===== src/rtl/rvfi_monitor.sv =====
// rvfi_monitor -- run-time checker for a single-retire RVFI trace.
//
// Watches the RISC-V Formal Interface retirement stream and flags protocol
// or architectural violations:
//   code 1 PC     : pc_rdata does not follow the previous pc_wdata (skipped on interrupts
//                   and on the first retirement after reset/clear)
//   code 2 X0     : write of a non-zero value to x0
//   code 3 RS1    : rs1 read value disagrees with the shadow register file
//   code 4 RS2    : rs2 read value disagrees with the shadow register file
//   code 5 ALIGN  : non-trapping retirement with odd next PC
// The lowest code wins when several fire together. The first violation halts
// the monitor (FAIL) until clear or reset.
//
// Optional feature: define RVFI_MONITOR_REGFILE_EN to build the 31-entry shadow
// register file and enable codes 3/4. Without it no shadow storage exists.
//
// Ports:
//   g_clk, g_resetn    clock, asynchronous active-low reset
//   clear              synchronous restart (drops any same-cycle retirement)
//   rvfi_*             retirement trace inputs
//   err_valid/err_code one-cycle violation pulse and its code
//   err_sticky         latched failure flag
//   retire_count       retirements accepted since reset/clear (frozen in FAIL)

module rvfi_monitor #(
    parameter int XLEN = 64,
    parameter int ILEN = 32,
    parameter int NRET = 1
) (
    input  logic            g_clk,
    input  logic            g_resetn,
    input  logic            clear,
    input  logic            rvfi_valid,
    input  logic [ILEN-1:0] rvfi_insn,
    input  logic            rvfi_trap,
    input  logic            rvfi_intr,
    input  logic [4:0]      rvfi_rs1_addr,
    input  logic [4:0]      rvfi_rs2_addr,
    input  logic [4:0]      rvfi_rd_addr,
    input  logic [XLEN-1:0] rvfi_rs1_rdata,
    input  logic [XLEN-1:0] rvfi_rs2_rdata,
    input  logic [XLEN-1:0] rvfi_rd_wdata,
    input  logic [XLEN-1:0] rvfi_pc_rdata,
    input  logic [XLEN-1:0] rvfi_pc_wdata,
    output logic            err_valid,
    output logic [2:0]      err_code,
    output logic            err_sticky,
    output logic [63:0]     retire_count
);

    generate
        if (NRET != 1) begin : g_nret_check
            $error("rvfi_monitor supports NRET == 1 only");
        end
    endgenerate

    typedef enum logic [1:0] {IDLE, RUN, FAIL} state_t;

    state_t          state;
    logic [XLEN-1:0] exp_pc;
    logic            active;
    logic            rs1_bad;
    logic            rs2_bad;
    logic [2:0]      code;

    // The instruction word itself is never checked.
    logic unused_insn;
    assign unused_insn = ^rvfi_insn;

    // A retirement is only considered when the monitor is live and not being
    // restarted this cycle.
    assign active = rvfi_valid && !clear && (state != FAIL);

`ifdef RVFI_MONITOR_REGFILE_EN
    logic [31:1]     sh_vld;
    logic [XLEN-1:0] sh_data [1:31];
    logic            sh_we;

    assign sh_we = active && !rvfi_trap && (rvfi_rd_addr != 5'd0);

    // Reads see the pre-write contents since the write lands at the edge.
    assign rs1_bad = (rvfi_rs1_addr != 5'd0) && sh_vld[rvfi_rs1_addr]
                     && (rvfi_rs1_rdata != sh_data[rvfi_rs1_addr]);
    assign rs2_bad = (rvfi_rs2_addr != 5'd0) && sh_vld[rvfi_rs2_addr]
                     && (rvfi_rs2_rdata != sh_data[rvfi_rs2_addr]);

    always_ff @(posedge g_clk or negedge g_resetn) begin
        if (!g_resetn)
            sh_vld <= '0;
        else if (clear)
            sh_vld <= '0;
        else if (sh_we)
            sh_vld[rvfi_rd_addr] <= 1'b1;
    end

    // Shadow data needs no reset: its valid bit gates every use.
    always_ff @(posedge g_clk) begin
        if (sh_we)
            sh_data[rvfi_rd_addr] <= rvfi_rd_wdata;
    end
`else
    logic unused_rs;
    assign unused_rs = ^{rvfi_rs1_addr, rvfi_rs2_addr, rvfi_rs1_rdata, rvfi_rs2_rdata};
    assign rs1_bad   = 1'b0;
    assign rs2_bad   = 1'b0;
`endif

    // Priority encode: lowest code wins.
    always_comb begin
        code = 3'd0;
        if (state == RUN && !rvfi_intr && rvfi_pc_rdata != exp_pc)
            code = 3'd1;
        else if (rvfi_rd_addr == 5'd0 && rvfi_rd_wdata != '0)
            code = 3'd2;
        else if (rs1_bad)
            code = 3'd3;
        else if (rs2_bad)
            code = 3'd4;
        else if (!rvfi_trap && rvfi_pc_wdata[0])
            code = 3'd5;
    end

    always_ff @(posedge g_clk or negedge g_resetn) begin
        if (!g_resetn) begin
            state        <= IDLE;
            exp_pc       <= '0;
            retire_count <= '0;
            err_valid    <= 1'b0;
            err_code     <= 3'd0;
            err_sticky   <= 1'b0;
        end else if (clear) begin
            state        <= IDLE;
            exp_pc       <= '0;
            retire_count <= '0;
            err_valid    <= 1'b0;
            err_code     <= 3'd0;
            err_sticky   <= 1'b0;
        end else begin
            err_valid <= 1'b0;
            err_code  <= 3'd0;
            if (active) begin
                retire_count <= retire_count + 64'd1;
                exp_pc       <= rvfi_pc_wdata;
                if (code != 3'd0) begin
                    err_valid  <= 1'b1;
                    err_code   <= code;
                    err_sticky <= 1'b1;
                    state      <= FAIL;
                end else begin
                    state <= RUN;
                end
            end
        end
    end

endmodule


===== config.mk =====
export PLATFORM = asap7
export DESIGN_NAME = rvfi_monitor
export DESIGN_NICKNAME = d
export VERILOG_FILES = /design/src/rtl/rvfi_monitor.sv
export SDC_FILE = /design/constraint.sdc
export NUM_CORES = 1
export LEC_CHECK = 0
export ABC_AREA = 1
export BUFFER_PORTS_ARGS = -buffer_cell BUFx4_ASAP7_75t_R
export CORE_UTILIZATION = 54
export CORNER = BC
export DETAILED_ROUTE_END_ITERATION = 10
export PLACE_DENSITY = 0.89
export SLEW_MARGIN = 20
export SYNTH_ARGS = -nofsm -noshare
export SYNTH_HDL_FRONTEND = slang
export SYNTH_SLANG_ARGS = --single-unit

===== constraint.sdc =====
# times in ps, capacitances in fF
create_clock -name g_clk -period 430 [get_ports g_clk]
set_clock_uncertainty 10 [all_clocks]
set_input_delay 86 -clock g_clk [delete_from_list [all_inputs] [get_ports g_clk]]
set_output_delay 86 -clock g_clk [all_outputs]
set_load 1 [all_outputs]

# After elaboration in Yosys (flattened, before gate mapping)

Index checks and enable logic that the tools add are counted.

Bits of input ports: 373
Word-level logic and storage cells: 44
Flip-flop bits (word level): 135
Output and inout bits: 69

Equality and inequality tests: 3
Muxes and demuxes: 19
Reduce and logical (&&, ||, !) cells: 15
$add $sub $neg: 1

Operator list:

| kind                    | number |
|---|---|
| $mux W64                | 4 |
| $add A64 B1 Y64 const B | 1 |
| $ne A64 B64 Y1          | 1 |
| $reduce_bool A64 Y1     | 1 |
| $mux W3                 | 6 |
| $logic_and A1 B1 Y1     | 6 |
| $mux W1                 | 6 |
| $mux W2                 | 3 |
| $logic_not A5 Y1        | 1 |
| $reduce_bool A2 Y1      | 2 |
| $logic_not A1 Y1        | 3 |
| $reduce_bool A3 Y1      | 1 |
| $eq A2 B1 Y1 const B    | 1 |
| $ne A2 B2 Y1 const B    | 1 |
| $reduce_and A2 Y1       | 1 |

# Longest topological paths before layout

Gate-level depths: netlist (run 1).

Depth after elaboration: 9
Mapped depth: 12

# Worst setup path after synthesis (run 1)

OpenSTA, ideal clock, no wires.

Path kind: input -> register
Start point: in rvfi_valid
End point: reg retire_count[53]
Setup time: 14.7 ps
Path buffers: 1
Slack: 176.8 ps
Arrival: 228.6 ps
Stages: 9
Path through: OAI21x1 INVx3 BUFx6f NAND2x1 OR4x1 NOR2x1 NAND2x1 AOI21x1 OA21x2

Cells in the longest elaborated chain, start to end: 3

RTL lines:

| item                                | line | text |
|---|---|---|
| from (decl)                         | 33   | `input logic rvfi_valid,` |
| $logic_and A1 B1 Y1 (2 in series)   | 72   | `assign active = rvfi_valid && !clear && (state != FAIL);` |
| $reduce_bool A2 Y1 (no source line) | n/a  |  |
| to (signal assigned)                | 142  | `retire_count <= retire_count + 64'd1;` |
| to (decl)                           | 48   | `output logic [63:0] retire_count` |

Every way passes these cells.
A chain may end at the register's enable or synchronous reset.

# Worst setup path after layout (run 1)

Start point: reg state[1]
End point: reg retire_count[55]

Cells in the longest elaborated chain, start to end: 3

RTL lines:

| item                                | line | text |
|---|---|---|
| from (decl)                         | 59   | `state_t state;` |
| from (signal assigned)              | 125  | `state <= IDLE;` |
| from (signal assigned)              | 132  | `state <= IDLE;` |
| from (signal assigned)              | 148  | `state <= FAIL;` |
| $ne A2 B2 Y1                        | 72   |  |
| $logic_and A1 B1 Y1                 | 72   |  |
| $reduce_bool A2 Y1 (no source line) | n/a  |  |

Every way passes these cells.

==> results.txt, run 1 <==
The flow ran to the end, and the final reports show no timing, DRC or antenna violations. Dividing total power by cell area gives a power density of 6030 mW/mm^2. For the count of inserted antenna diode cells, the log shows 0.

The pre-antenna-repair detailed-routing pass consisted of 4 iterations. For this run, the leading register cell type out of synthesis is DFFASRHQNx1_ASAP7_75t_R. The core box area is 238 um^2. The tools report the element type at the critical path start as a register. The logs give 4 for the maximum level of the CTS H-tree and 0 for the number of hold violations in the final report.

Across all setup checks in the final design, the least slack found is 148 ps. Measured against its own limit, the worst slew margin works out to 39.6%. For this design, the sink count on the clock tree is 135. Setup violations remaining at the end of the flow were counted as 0.

Once the clock tree was built, the resizer swapped 0 gates to a different size. The most instantiated library cell after synthesis was INVx1_ASAP7_75t_R. DFFASRHQNx1_ASAP7_75t_R takes more of the synthesized area than any other cell. The M3 track utilization from global routing was 24.8%; the standard-cell row count was 57.

The top-area cell type share of the netlist area came out at 39.5%. The clock period could shrink to 282 ps. The measured slew at the worst slew-check pin was 193 ps.

In this run, distinct cell masters in the synthesized netlist total 35. The first global-routing pass estimated 4740 um of wire. For this run, the total global-route usage over all layers was measured as 12.1%.

Hold repair after CTS inserted 0 buffers. Number of warnings issued by yosys: 1. The max-cap violation count was 0; the layout overhead on the synthesized area was 31.9%. After synthesis, the cell types taking the most area are DFFASRHQNx1_ASAP7_75t_R 39%, NOR2x1_ASAP7_75t_R 8.4%, AO22x1_ASAP7_75t_R 6.5%. In the finished design, the share of the clock period the worst path needs comes to 65.6%. The routed wire length is 3050 um.

The buffer count from post-CTS setup fixing is 0, and the leakage dissipation is 0.0876 uW. In this run the deepest clock path goes through 2 buffers. The routed length on M3 is 1500 um, and the worst setup slack before clock tree synthesis is 123 ps. Counting flops and latches in the post-synthesis netlist gives 135.

At the end of the flow, the number of nets in the layout was 1746. The maximum fanout along the worst path was 11. For the worst setup path, the data required time is 468 ps.

By startpoint and endpoint, the worst setup path is classified as reg -> reg. In this run the vertical extent of the chip is 17.5 um. In the routed layout, each cell is associated on average with a via count of 6.70. Adding up every negative setup slack in the final design gives 0 ps. The routed length on M2 is 978 um. The floorplan step defined a die boundary enclosing 306 um^2. The most used routing layer in global routing is M2.

The effective utilization at floorplan is 54.5%, and the post-synthesis cell area is 130 um^2. The top-level I/O count came out at 442. The detailed router finished its first iteration with 200 violations.

The tools report the cell at the root of the clock tree as BUFx4_ASAP7_75t_R. The worst-case IR drop observed on VDD is 2.77 mV. The run gives 10100 as the vias after detailed routing. By count the netlist is led by 188 x INVx1_ASAP7_75t_R, 135 x DFFASRHQNx1_ASAP7_75t_R, 125 x NOR2x1_ASAP7_75t_R.

The logs give 2420 um for the HPWL reported at the end of detailed placement and 84 for the largest net degree at the start of global routing. The via count of the first global-routing pass is 9785, and the wire length on M4 is 370 um. The min-delay analysis places its worst path in the category in -> reg. The average detailed-routed wire length per instance works out to 2.03 um. TritonCTS created 17 clock buffers. TritonCTS built the clock tree.

For this run, the top clock speed supported by timing is 3540 MHz. On the final layout, the worst hold slack is 30.0 ps. The port buffer count was 271; the post-synthesis sequential area ratio was 39.5%. Setup repair after global routing left no endpoint under its margin. The insertion delay of the later-clocked pin in the worst-skew pair was 64 ps. Routability-driven placement finished with a final weighted congestion of 0.561. The number of instances in the synthesized netlist is 967. The die is 17.5 um wide.

In the synthesized netlist the async set-or-reset flop fraction comes to 100%. The routing usage on M4 is 4.06%. The detail route stage leaves a number of antenna-violating nets equal to 0.

The M2 layer usage reported by global route was 25.5%. In this run the mean area of a mapped cell was 0.134 um^2. The worst setup path is captured at a register. Data on the critical path arrives at its endpoint at 320 ps. The tools report the remaining routing DRC violations as 0.

After clock tree synthesis, the clock-pin slew on the worst setup and hold paths is 15 ps. Final max-slew violation count: 0. Cells with a size suffix above 1 make up 32.3% of the layout. Remaining global-route overflow: 0.
[area by class of cell]
cell class | count | area (um^2)
tap | 114 | 3.32
multi-input combinational | 614 | 68.0
clock inverter | 13 | 2.11
sequential | 135 | 51.2
timing repair buffer | 276 | 28.2
clock buffer | 19 | 3.78
fill | 1200 | 66.6
inverter | 194 | 8.65
tie | 135 | 5.90
[critical path, stage by stage (launching register included)]
cell	delay, ps
DFFASRHQNx1_ASAP7_75t_R	51
OAI21x1_ASAP7_75t_R	41
INVx3_ASAP7_75t_R	26
NAND2x2_ASAP7_75t_R	30
NOR2x2_ASAP7_75t_R	24
AND2x4_ASAP7_75t_R	25
INVx4_ASAP7_75t_R	6
NOR2x2_ASAP7_75t_R	11
NAND2x2_ASAP7_75t_R	12
OAI21x1_ASAP7_75t_R	11
NOR2x2_ASAP7_75t_R	9
[logic make-up (layout without fill, tap and decap cells)]
| logic type | after synthesis | count (layout) | share of synthesized area [%] |
|---|---|---|---|
| compound gates | 165 | 165 | 15.0 |
| xor+xnor | 71 | 71 | 8.78 |
| buf+inv | 217 | 502 | 8.07 |
| flops | 135 | 135 | 39.5 |
| other cells | 1 | 135 | 0.0337 |
| simple gates | 378 | 378 | 28.6 |
[layout by cell type, fill, tap and decap left out, types with 2 or more instances in the layout]
master	netlist	final
AO22x1_ASAP7_75t_R	64	64
OA21x2_ASAP7_75t_R	15	15
NAND3x1_ASAP7_75t_R	19	19
XOR2x2_ASAP7_75t_R	26	26
DFFASRHQNx1_ASAP7_75t_R	135	135
NAND2x2_ASAP7_75t_R	2	2
NOR2x1_ASAP7_75t_R	125	125
INVx5_ASAP7_75t_R	0	5
INVx1_ASAP7_75t_R	188	188
BUFx4_ASAP7_75t_R	0	272
AO32x1_ASAP7_75t_R	2	2
BUFx3_ASAP7_75t_R	0	4
TIEHIx1_ASAP7_75t_R	1	135
AND4x1_ASAP7_75t_R	11	11
CKINVDCx5p33_ASAP7_75t_R	0	4
AND2x2_ASAP7_75t_R	26	26
BUFx10_ASAP7_75t_R	0	16
NOR2x2_ASAP7_75t_R	10	10
AND2x4_ASAP7_75t_R	3	3
AO21x1_ASAP7_75t_R	20	20
OR5x1_ASAP7_75t_R	4	4
XNOR2x2_ASAP7_75t_R	45	45
OA211x2_ASAP7_75t_R	5	5
INVx3_ASAP7_75t_R	1	3
OR4x1_ASAP7_75t_R	27	27
OAI21x1_ASAP7_75t_R	32	32
AND3x1_ASAP7_75t_R	40	40
INVx2_ASAP7_75t_R	3	3
AND5x1_ASAP7_75t_R	2	2
INVx4_ASAP7_75t_R	2	4
AOI21x1_ASAP7_75t_R	25	25
NAND2x1_ASAP7_75t_R	96	96
NOR3x1_ASAP7_75t_R	10	10
[sequential cells by signal (all words and copies together), names as in the netlist]
name	cells
err_valid	1
state	2
exp_pc	64
retire_count	64
err_sticky	1
err_code	3
[final timing paths]
kind | start | to | slack, ps | cells past startpoint
max | state[1]$_DFFE_PN0P_ | retire_count[55]$_DFFE_PN0P_ | 148 | 10
min | rvfi_pc_wdata[31] | exp_pc[31]$_DFFE_PN0P_ | 30 | 2
max reg2reg | state[1]$_DFFE_PN0P_ | retire_count[55]$_DFFE_PN0P_ | 148 | 10
min reg2reg | exp_pc[0]$_DFFE_PN0P_ | exp_pc[0]$_DFFE_PN0P_ | 31 | 1
max in group asynchronous | g_resetn | exp_pc[16]$_DFFE_PN0P_ | 264 | 2
min in group asynchronous | g_resetn | retire_count[18]$_DFFE_PN0P_ | 36 | 1
[metal layers]
metal  part of all wire (%)  vias to the layer above
M7                        0                        -
M6                        0                        0
M5                      6.6                        0
M4                       12                      202
M3                       49                      740
M2                       32                     5338
M1                        -                     3776
[power breakdown]
part	total [uW]	internal, uW	switching [uW]	leakage [uW]
combinational	222	126	95.9	0.0691
clock	491	268	223	0.00460
sequential	318	305	13.5	0.0139
total	1030	698	333	0.0876
[through the flow]
step | area (um^2) | util, % | total power (uW) | std cells
5_1_grt | 171 | 72.0 | 1060 | 1500
6_report | 171 | 72.0 | 1030 | 1500
2_1_floorplan | 136 | - | 457 | 1101
4_1_cts | 171 | 72.0 | 1030 | 1500
3_5_place_dp | 165 | 69.5 | 546 | 1468
3_3_place_gp | 165 | 69.5 | 543 | 1468
(Power assumes the default switching activity.)
==> run 2, diff against run 1 <==
CORE_UTILIZATION = 45   (was 54)
PLACE_DENSITY = 0.79   (was 0.89)
clock period = 230 ps   (was 430 ps; I/O delays follow)
==> run 2 against run 1 <==
Effect of this change: global-route usage down 1.1 points; largest power group unchanged; critical path depth unchanged; maximum frequency up 22%; the flow now finishes with violations (negative setup slack); design area up 7.0%; largest cell class unchanged; power up 87%.
==> results.txt, run 2 (synthesized netlist as in run 1, its figures left out) <==
The number of buffers created by CTS is 17. 0 antenna diodes ended up in the layout. The final cycle utilization of the critical path is 100%. The global-route usage over all layers is 11.0%.

TritonCTS built the clock tree. The number of nets with antenna violations after routing came out at 0. No sink is reached through more buffers than the 2 on the longest clock path. The biggest cell delay along the critical path was 52 ps. Dividing the detail-routed via count by the number of cells gives 6.41. The measured slew at the worst slew-check pin came out at 101 ps. The tools report the remaining routing DRC violations as 0. The areal power density over the cells was 10500 mW/mm^2; the count of final setup violators was 1.

The HPWL reported at the end of detailed placement is 2540 um. Summed over all layers, the routed wires come to 3260 um. The floorplan has 62 rows.

Clock-pin slew was measured on the worst setup and hold paths at 13 ps. The via count of the first global-routing pass is 10200. The tool flagged a number of max-cap violations equal to 0. The path class of the tightest hold or removal check is in -> reg.

After detailed routing, the average wire length per cell comes to 1.97 um. Broken down by cell family, the worst path's largest delay share belongs to simple AND/OR/NAND/NOR gates. Summed over all cells, the static leakage comes to 0.100 uW. The number of hold violations in the final report was 0; the maximum fanout along the worst path was 4. The count of buffers added on input and output ports is 271. The logs give 10600 for the vias after detailed routing and 183 um^2 for the post-layout instance area. The region available for standard cell placement spans 283 um^2. The overall die height came out at 19.0 um.

Leaving out fill and tap cells, the most frequent cells in the layout are 272 x BUFx4_ASAP7_75t_R, 186 x INVx1_ASAP7_75t_R, 135 x DFFASRHQNx1_ASAP7_75t_R, 135 x TIEHIx1_ASAP7_75t_R, 125 x NOR2x1_ASAP7_75t_R. 442 I/O pins were placed. Number of sinks handled by clock tree synthesis: 135.

Before antenna repair, the detailed router went through 2 iterations. For the insertion delay of the later-clocked pin in the worst-skew pair, the log shows 64 ps. The die area is 360 um^2, and the worst slew slack as a fraction of its limit is 68.4%. The leading cell type in the layout, fill and taps excluded is BUFx4_ASAP7_75t_R.

The tools report the largest net degree at the start of global routing as 49. The required time of the worst setup path is 268 ps, and the fraction of layout instances using a drive strength above 1 is 39.2%. The largest registers in the layout are exp_pc (64), retire_count (64), err_code (3). At the end of routability-driven placement, the weighted congestion stood at 0.577.

The wire length of the first global-routing pass was 5070 um. The critical path goes through NOR2x1, AND2x2, NAND2x1, NOR2x1, BUFx3, NAND3x2, NOR2x2, NAND3x2, OAI21x1, NOR2x2. The final period demand of the worst path is 231 ps. The worst setup path is launched from a register. The final worst setup slack is -0.810 ps, and the final max-slew violation count is 0. The worst vdd rail ir drop came out at 5.13 mV.

At the end of the flow the core is filled with cells to 64.7%. The run finished, with violations left. For the arrival time at the worst endpoint, the log shows 269 ps. The final reports fail on negative setup slack. The critical path's slowest cell is DFFASRHQNx1_ASAP7_75t_R. Setup repair after global routing could not meet its margin everywhere. The count of buffer and inverter cells on the critical path is 1, and the remaining global-route overflow is 0.

The net count of the finished layout is 1895. The die width works out to 19.0 um. The layout overhead on the synthesized area is 41.2%, and the effective utilization at floorplan is 45.8%.

Timing would allow up to 4330 MHz. The first routing iteration left 241 violations. STA classifies the critical path endpoint as a register. The maximum level of the CTS H-tree is 4. The setup path with the least slack is of type reg -> reg. The tree is rooted in a BUFx4_ASAP7_75t_R. The standard cell area after detailed placement is 171 um^2.
[run 2: report_power, final]
group | total, uW | internal [uW] | switching (uW)
combinational | 454 | 263 | 191
sequential | 594 | 570 | 24.1
clock | 882 | 480 | 402
total | 1930 | 1310 | 618
[run 2: final cells by class]
class | count | area [um^2]
multi-input combinational | 614 | 68.3
tie | 135 | 5.90
fill | 1441 | 99.9
tap | 124 | 3.62
sequential | 135 | 51.2
clock inverter | 12 | 1.53
clock buffer | 19 | 3.67
timing repair buffer | 425 | 40.2
inverter | 194 | 8.68
[run 2: timing repair]
action,in CTS,in global routing
resized for setup,0,6
endpoints found under the setup margin,3,14
gates cloned,0,0
endpoints found under the hold margin,90,7
pin swaps,1,13
setup buffers,4,14
hold buffers,66,7
[run 2: routing by layer]
| layer | vias to the layer above | wire length [um] | global-route usage (%) |
|---|---|---|---|
| M3 | 725 | 1580 | 22.0 |
| M2 | 5671 | 1120 | 24.5 |
| M1 | 4072 | - | - |
| M5 | 0 | 156 | 3.59 |
| M4 | 162 | 403 | 3.67 |
| M7 | - | 0 | 0 |
| M6 | 0 | 0 | 0 |
[run 2: path summary, 6_finish.rpt]
path / slack, ps / cells past startpoint / to / startpoint
max: -0.8 / 10 / retire_count[48]$_DFFE_PN0P_ / retire_count[12]$_DFFE_PN0P_
min in group asynchronous: 7 / 3 / retire_count[17]$_DFFE_PN0P_ / g_resetn
min reg2reg: 30 / 1 / exp_pc[0]$_DFFE_PN0P_ / exp_pc[0]$_DFFE_PN0P_
max in group asynchronous: 160 / 3 / exp_pc[32]$_DFFE_PN0P_ / g_resetn
min: 4 / 3 / exp_pc[47]$_DFFE_PN0P_ / rvfi_pc_wdata[47]
max reg2reg: -0.8 / 10 / retire_count[48]$_DFFE_PN0P_ / retire_count[12]$_DFFE_PN0P_
[run 2: worst reg2reg max path: stages (launching register included)]
cell and delay (ps):
DFFASRHQNx1_ASAP7_75t_R 52, NOR2x1_ASAP7_75t_R 14, AND2x2_ASAP7_75t_R 19, NAND2x1_ASAP7_75t_R 9, NOR2x1_ASAP7_75t_R 15, BUFx3_ASAP7_75t_R 19, NAND3x2_ASAP7_75t_R 14, NOR2x2_ASAP7_75t_R 23
NAND3x2_ASAP7_75t_R 21, OAI21x1_ASAP7_75t_R 11, NOR2x2_ASAP7_75t_R 9
[run 2: stage by stage]
| stage | hold slack (ps) | setup TNS (ps) | cells | total power, uW | worst slack, ps |
|---|---|---|---|---|---|
| 6_report | 3.82 | -0.810 | 1658 | 1930 | -0.810 |
| 5_1_grt | 0.0884 | -35.5 | 1658 | 1990 | -6.63 |
| 4_1_cts | 0.896 | 0 | 1637 | 1940 | 0.472 |
| 3_5_place_dp | 30.9 | 0 | 1536 | 1030 | 1.22 |
| 3_3_place_gp | 30.3 | 0 | 1536 | 1020 | 2.10 |
| 2_1_floorplan | 19.1 | -0.155 | 1101 | 854 | -0.155 |
==> run 3, diff against run 2 <==
CORE_UTILIZATION = 50   (was 45)
PLACE_DENSITY = 0.83   (was 0.79)
clock period = 251 ps   (was 230 ps; I/O delays follow)
==> run 3 against run 2 <==
Effect of this change: the flow now finishes without violations; first-iteration DRC count is 12% higher; final cell count shrank 4.2%; critical endpoint is now retire_count[55]$_DFFE_PN0P_; die area down 9.0%; count of clock-buffer cells in the layout is 1 lower; sequential power fell by 8.2%.
==> results.txt, run 3 (synthesized netlist as in run 1, its figures left out) <==
The logs give 5.02 mV for the worst vdd rail ir drop and 8 ps for the reg-to-reg setup timing slack. For this design, the sink count on the clock tree is 135. The tools report the final weighted congestion of routability-driven global placement as 0.590. The cell count of the worst hold path is 3. 0 antenna diodes ended up in the layout. The worst hold path belongs to the class in -> reg. At the end of the flow, the number of nets in the layout was 1831. The final standard cell utilization of the core was 69.9%.

The largest net degree at the start of global routing came out at 65. After floorplanning, the core was sized to cover 255 um^2. The port buffer count came out at 271.

The effective utilization at floorplan came out at 50.7%. The first global-routing pass estimated 5060 um of wire. The HPWL after detailed placement is 2450 um.

Areal power density over the cells: 10100 mW/mm^2. The tree is rooted in a BUFx4_ASAP7_75t_R. The fraction of layout instances using a drive strength above 1 is 36.2%. Setup violations remaining at the end of the flow were counted as 0.

The maximum level of the CTS H-tree is 4. After clock tree synthesis, the clock-pin slew on the worst setup and hold paths is 14 ps. On the worst path, the slowest cell contributes a delay of 59 ps.

For this design, the slowest cell found on the critical path is DFFASRHQNx1_ASAP7_75t_R. The largest registers in the layout are exp_pc (64), retire_count (64), err_code (3). The logs give 0 for the buffer count from post-CTS setup fixing and 289 ps for the required time of the worst setup path.

The critical path crosses 11 cells after its start point. The top-level I/O count is 442. The via count of the first global-routing pass came out at 10200. The critical path goes through NOR2x2, NAND3x1, NOR2x2, NAND2x2, NOR2x2, AND2x4, INVx4, NOR2x2, NAND2x2, OAI21x1, NOR2x2. Path type of the worst setup path: reg -> reg. Dividing the final minimum period by the clock period gives 96.7%. The run gives 4120 MHz as the top achievable clock speed. Measured in cells, the most critical reg-to-reg path has a length of 11. Dividing the detail-routed via count by the number of cells gives 6.59. For the number of nets with antenna violations after routing, the log shows 0. Leaving out fill and tap cells, the most frequent cell in the layout is BUFx4_ASAP7_75t_R. The clock period could shrink to 243 ps. The global-route usage over all layers is 12.0%, and the arrival time at the worst endpoint is 281 ps. The kind of cell with the highest combined delay along the critical path is simple AND/OR/NAND/NOR gates.

TritonCTS built the clock tree. The tools report the startpoint of the lowest-slack register-to-register path as retire_count[10]$_DFFE_PN0P_. The run gives 10500 as the vias after detailed routing.

The layout overhead on the synthesized area works out to 37.7%. In this run the tightest slew margin relative to its limit is 73.2%. The startpoint of the worst setup timing path is retire_count[10]$_DFFE_PN0P_. Summed over all layers, the global routing overflow is 0. The path with the worst hold slack has its endpoint at exp_pc[41]$_DFFE_PN0P_. From bottom edge to top edge, the die measures 18.1 um. The layout has 1245 filler cells.

Setup repair after global routing left no endpoint under its margin. The count of buffer and inverter cells on the critical path was 1; the first-pass detailed-route iteration total was 4. The maximum count of clock buffers along a single path is 2.

The top cell types in the final layout, fill and taps aside, are 272 x BUFx4_ASAP7_75t_R, 188 x INVx1_ASAP7_75t_R, 135 x DFFASRHQNx1_ASAP7_75t_R, 135 x TIEHIx1_ASAP7_75t_R, 125 x NOR2x1_ASAP7_75t_R. For the routed wire length, the log shows 3220 um. In this run the core area contains 59 standard-cell rows. At the pin with the least slew margin, the transition time is 85.6 ps. The die covers 328 um^2. The remaining routing DRC violations was 0. The run finished with clean final reports. Launch instance of the worst min-delay path: rvfi_pc_wdata[41].

The element type at the critical path start was a register. Buffers inserted during clock tree synthesis total 17. Leakage dissipation: 0.0927 uW. Dividing the detail-routed wire length by the instance count gives 2.03 um. The tools report the number of hold violations in the final report as 0. Clock latency on the worst-skew pair, taken at its later pin, is 64 ps. In this run the critical register-to-register path is captured at retire_count[55]$_DFFE_PN0P_. The final max-slew violation count was 0; the iteration-0 DRC count of the detailed router was 271. The floorplan step set the die width to 18.1 um. The cell that appears most often on the critical path is NOR2x2_ASAP7_75t_R. For the final routed database, the setup TNS stands at 0 ps. In this run the worst path has a maximum fanout of 7.

Across the run, the number of max-cap violations was 0. The category of the worst setup path capture point is a register.
-- run 3: cell types whose count changed in the layout (fill, tap and decap cells not counted), sizes merged --
cell / delta
BUF: -65
CKINVDC: +5
INV: -3
-- run 3: where the power goes --
part	total, uW	switching, uW	internal [uW]
clock	850	408	442
sequential	545	23.1	522
combinational	411	174	237
-- run 3: layer usage --
layer	track usage, %	wire length, um
M2	26.9	1030
M3	24.5	1570
M4	3.61	439
M5	4.18	179
M6	0	0
M7	0	0
-- run 3: worst max-delay path by stage --
stage                     slack, ps                           end
after detailed placement         13  retire_count[50]$_DFFE_PN0P_
after floorplan                  20  retire_count[55]$_DFFE_PN0P_
final                             8  retire_count[55]$_DFFE_PN0P_
after global routing              2  retire_count[50]$_DFFE_PN0P_
after CTS                        11  retire_count[55]$_DFFE_PN0P_
after global placement           14  retire_count[55]$_DFFE_PN0P_
-- run 3: worst register-to-register path, stage by stage, from the launching register on --
cell                     delay (ps)
DFFASRHQNx1_ASAP7_75t_R          59
NOR2x2_ASAP7_75t_R               16
NAND3x1_ASAP7_75t_R              18
NOR2x2_ASAP7_75t_R               18
NAND2x2_ASAP7_75t_R              14
NOR2x2_ASAP7_75t_R               19
AND2x4_ASAP7_75t_R               26
INVx4_ASAP7_75t_R                 7
NOR2x2_ASAP7_75t_R               11
NAND2x2_ASAP7_75t_R              12
OAI21x1_ASAP7_75t_R              11
NOR2x2_ASAP7_75t_R                9
-- run 3: area by class of cell --
| type | instances | area [um^2] | share of cell area (%) |
|---|---|---|---|
| clock buffer | 18 | 3.54 | 1.98 |
| multi-input combinational | 614 | 68.0 | 38.1 |
| tap | 118 | 3.44 | 1.93 |
| tie | 135 | 5.90 | 3.31 |
| clock inverter | 14 | 3.02 | 1.69 |
| sequential | 135 | 51.2 | 28.7 |
| timing repair buffer | 361 | 34.8 | 19.5 |
| inverter | 194 | 8.65 | 4.84 |
-- run 3: repair_timing --
action	CTS	global route
resized for setup	0	0
hold endpoints to repair	94	0
hold buffers	67	0
-- run 3: per-stage QoR --
| stage | power (uW) | instance area (um^2) | cells | setup slack (ps) | hold slack [ps] |
|---|---|---|---|---|---|
| after floorplan | 783 | 136 | 1101 | 20.0 | 23.3 |
| after global placement | 935 | 167 | 1490 | 14.4 | 31.3 |
| after detailed placement | 939 | 167 | 1490 | 13.1 | 31.6 |
| after CTS | 1810 | 179 | 1589 | 11.1 | 4.52 |
| after global routing | 1860 | 179 | 1589 | 1.94 | 3.29 |
| final | 1810 | 179 | 1589 | 8.23 | 5.72 |
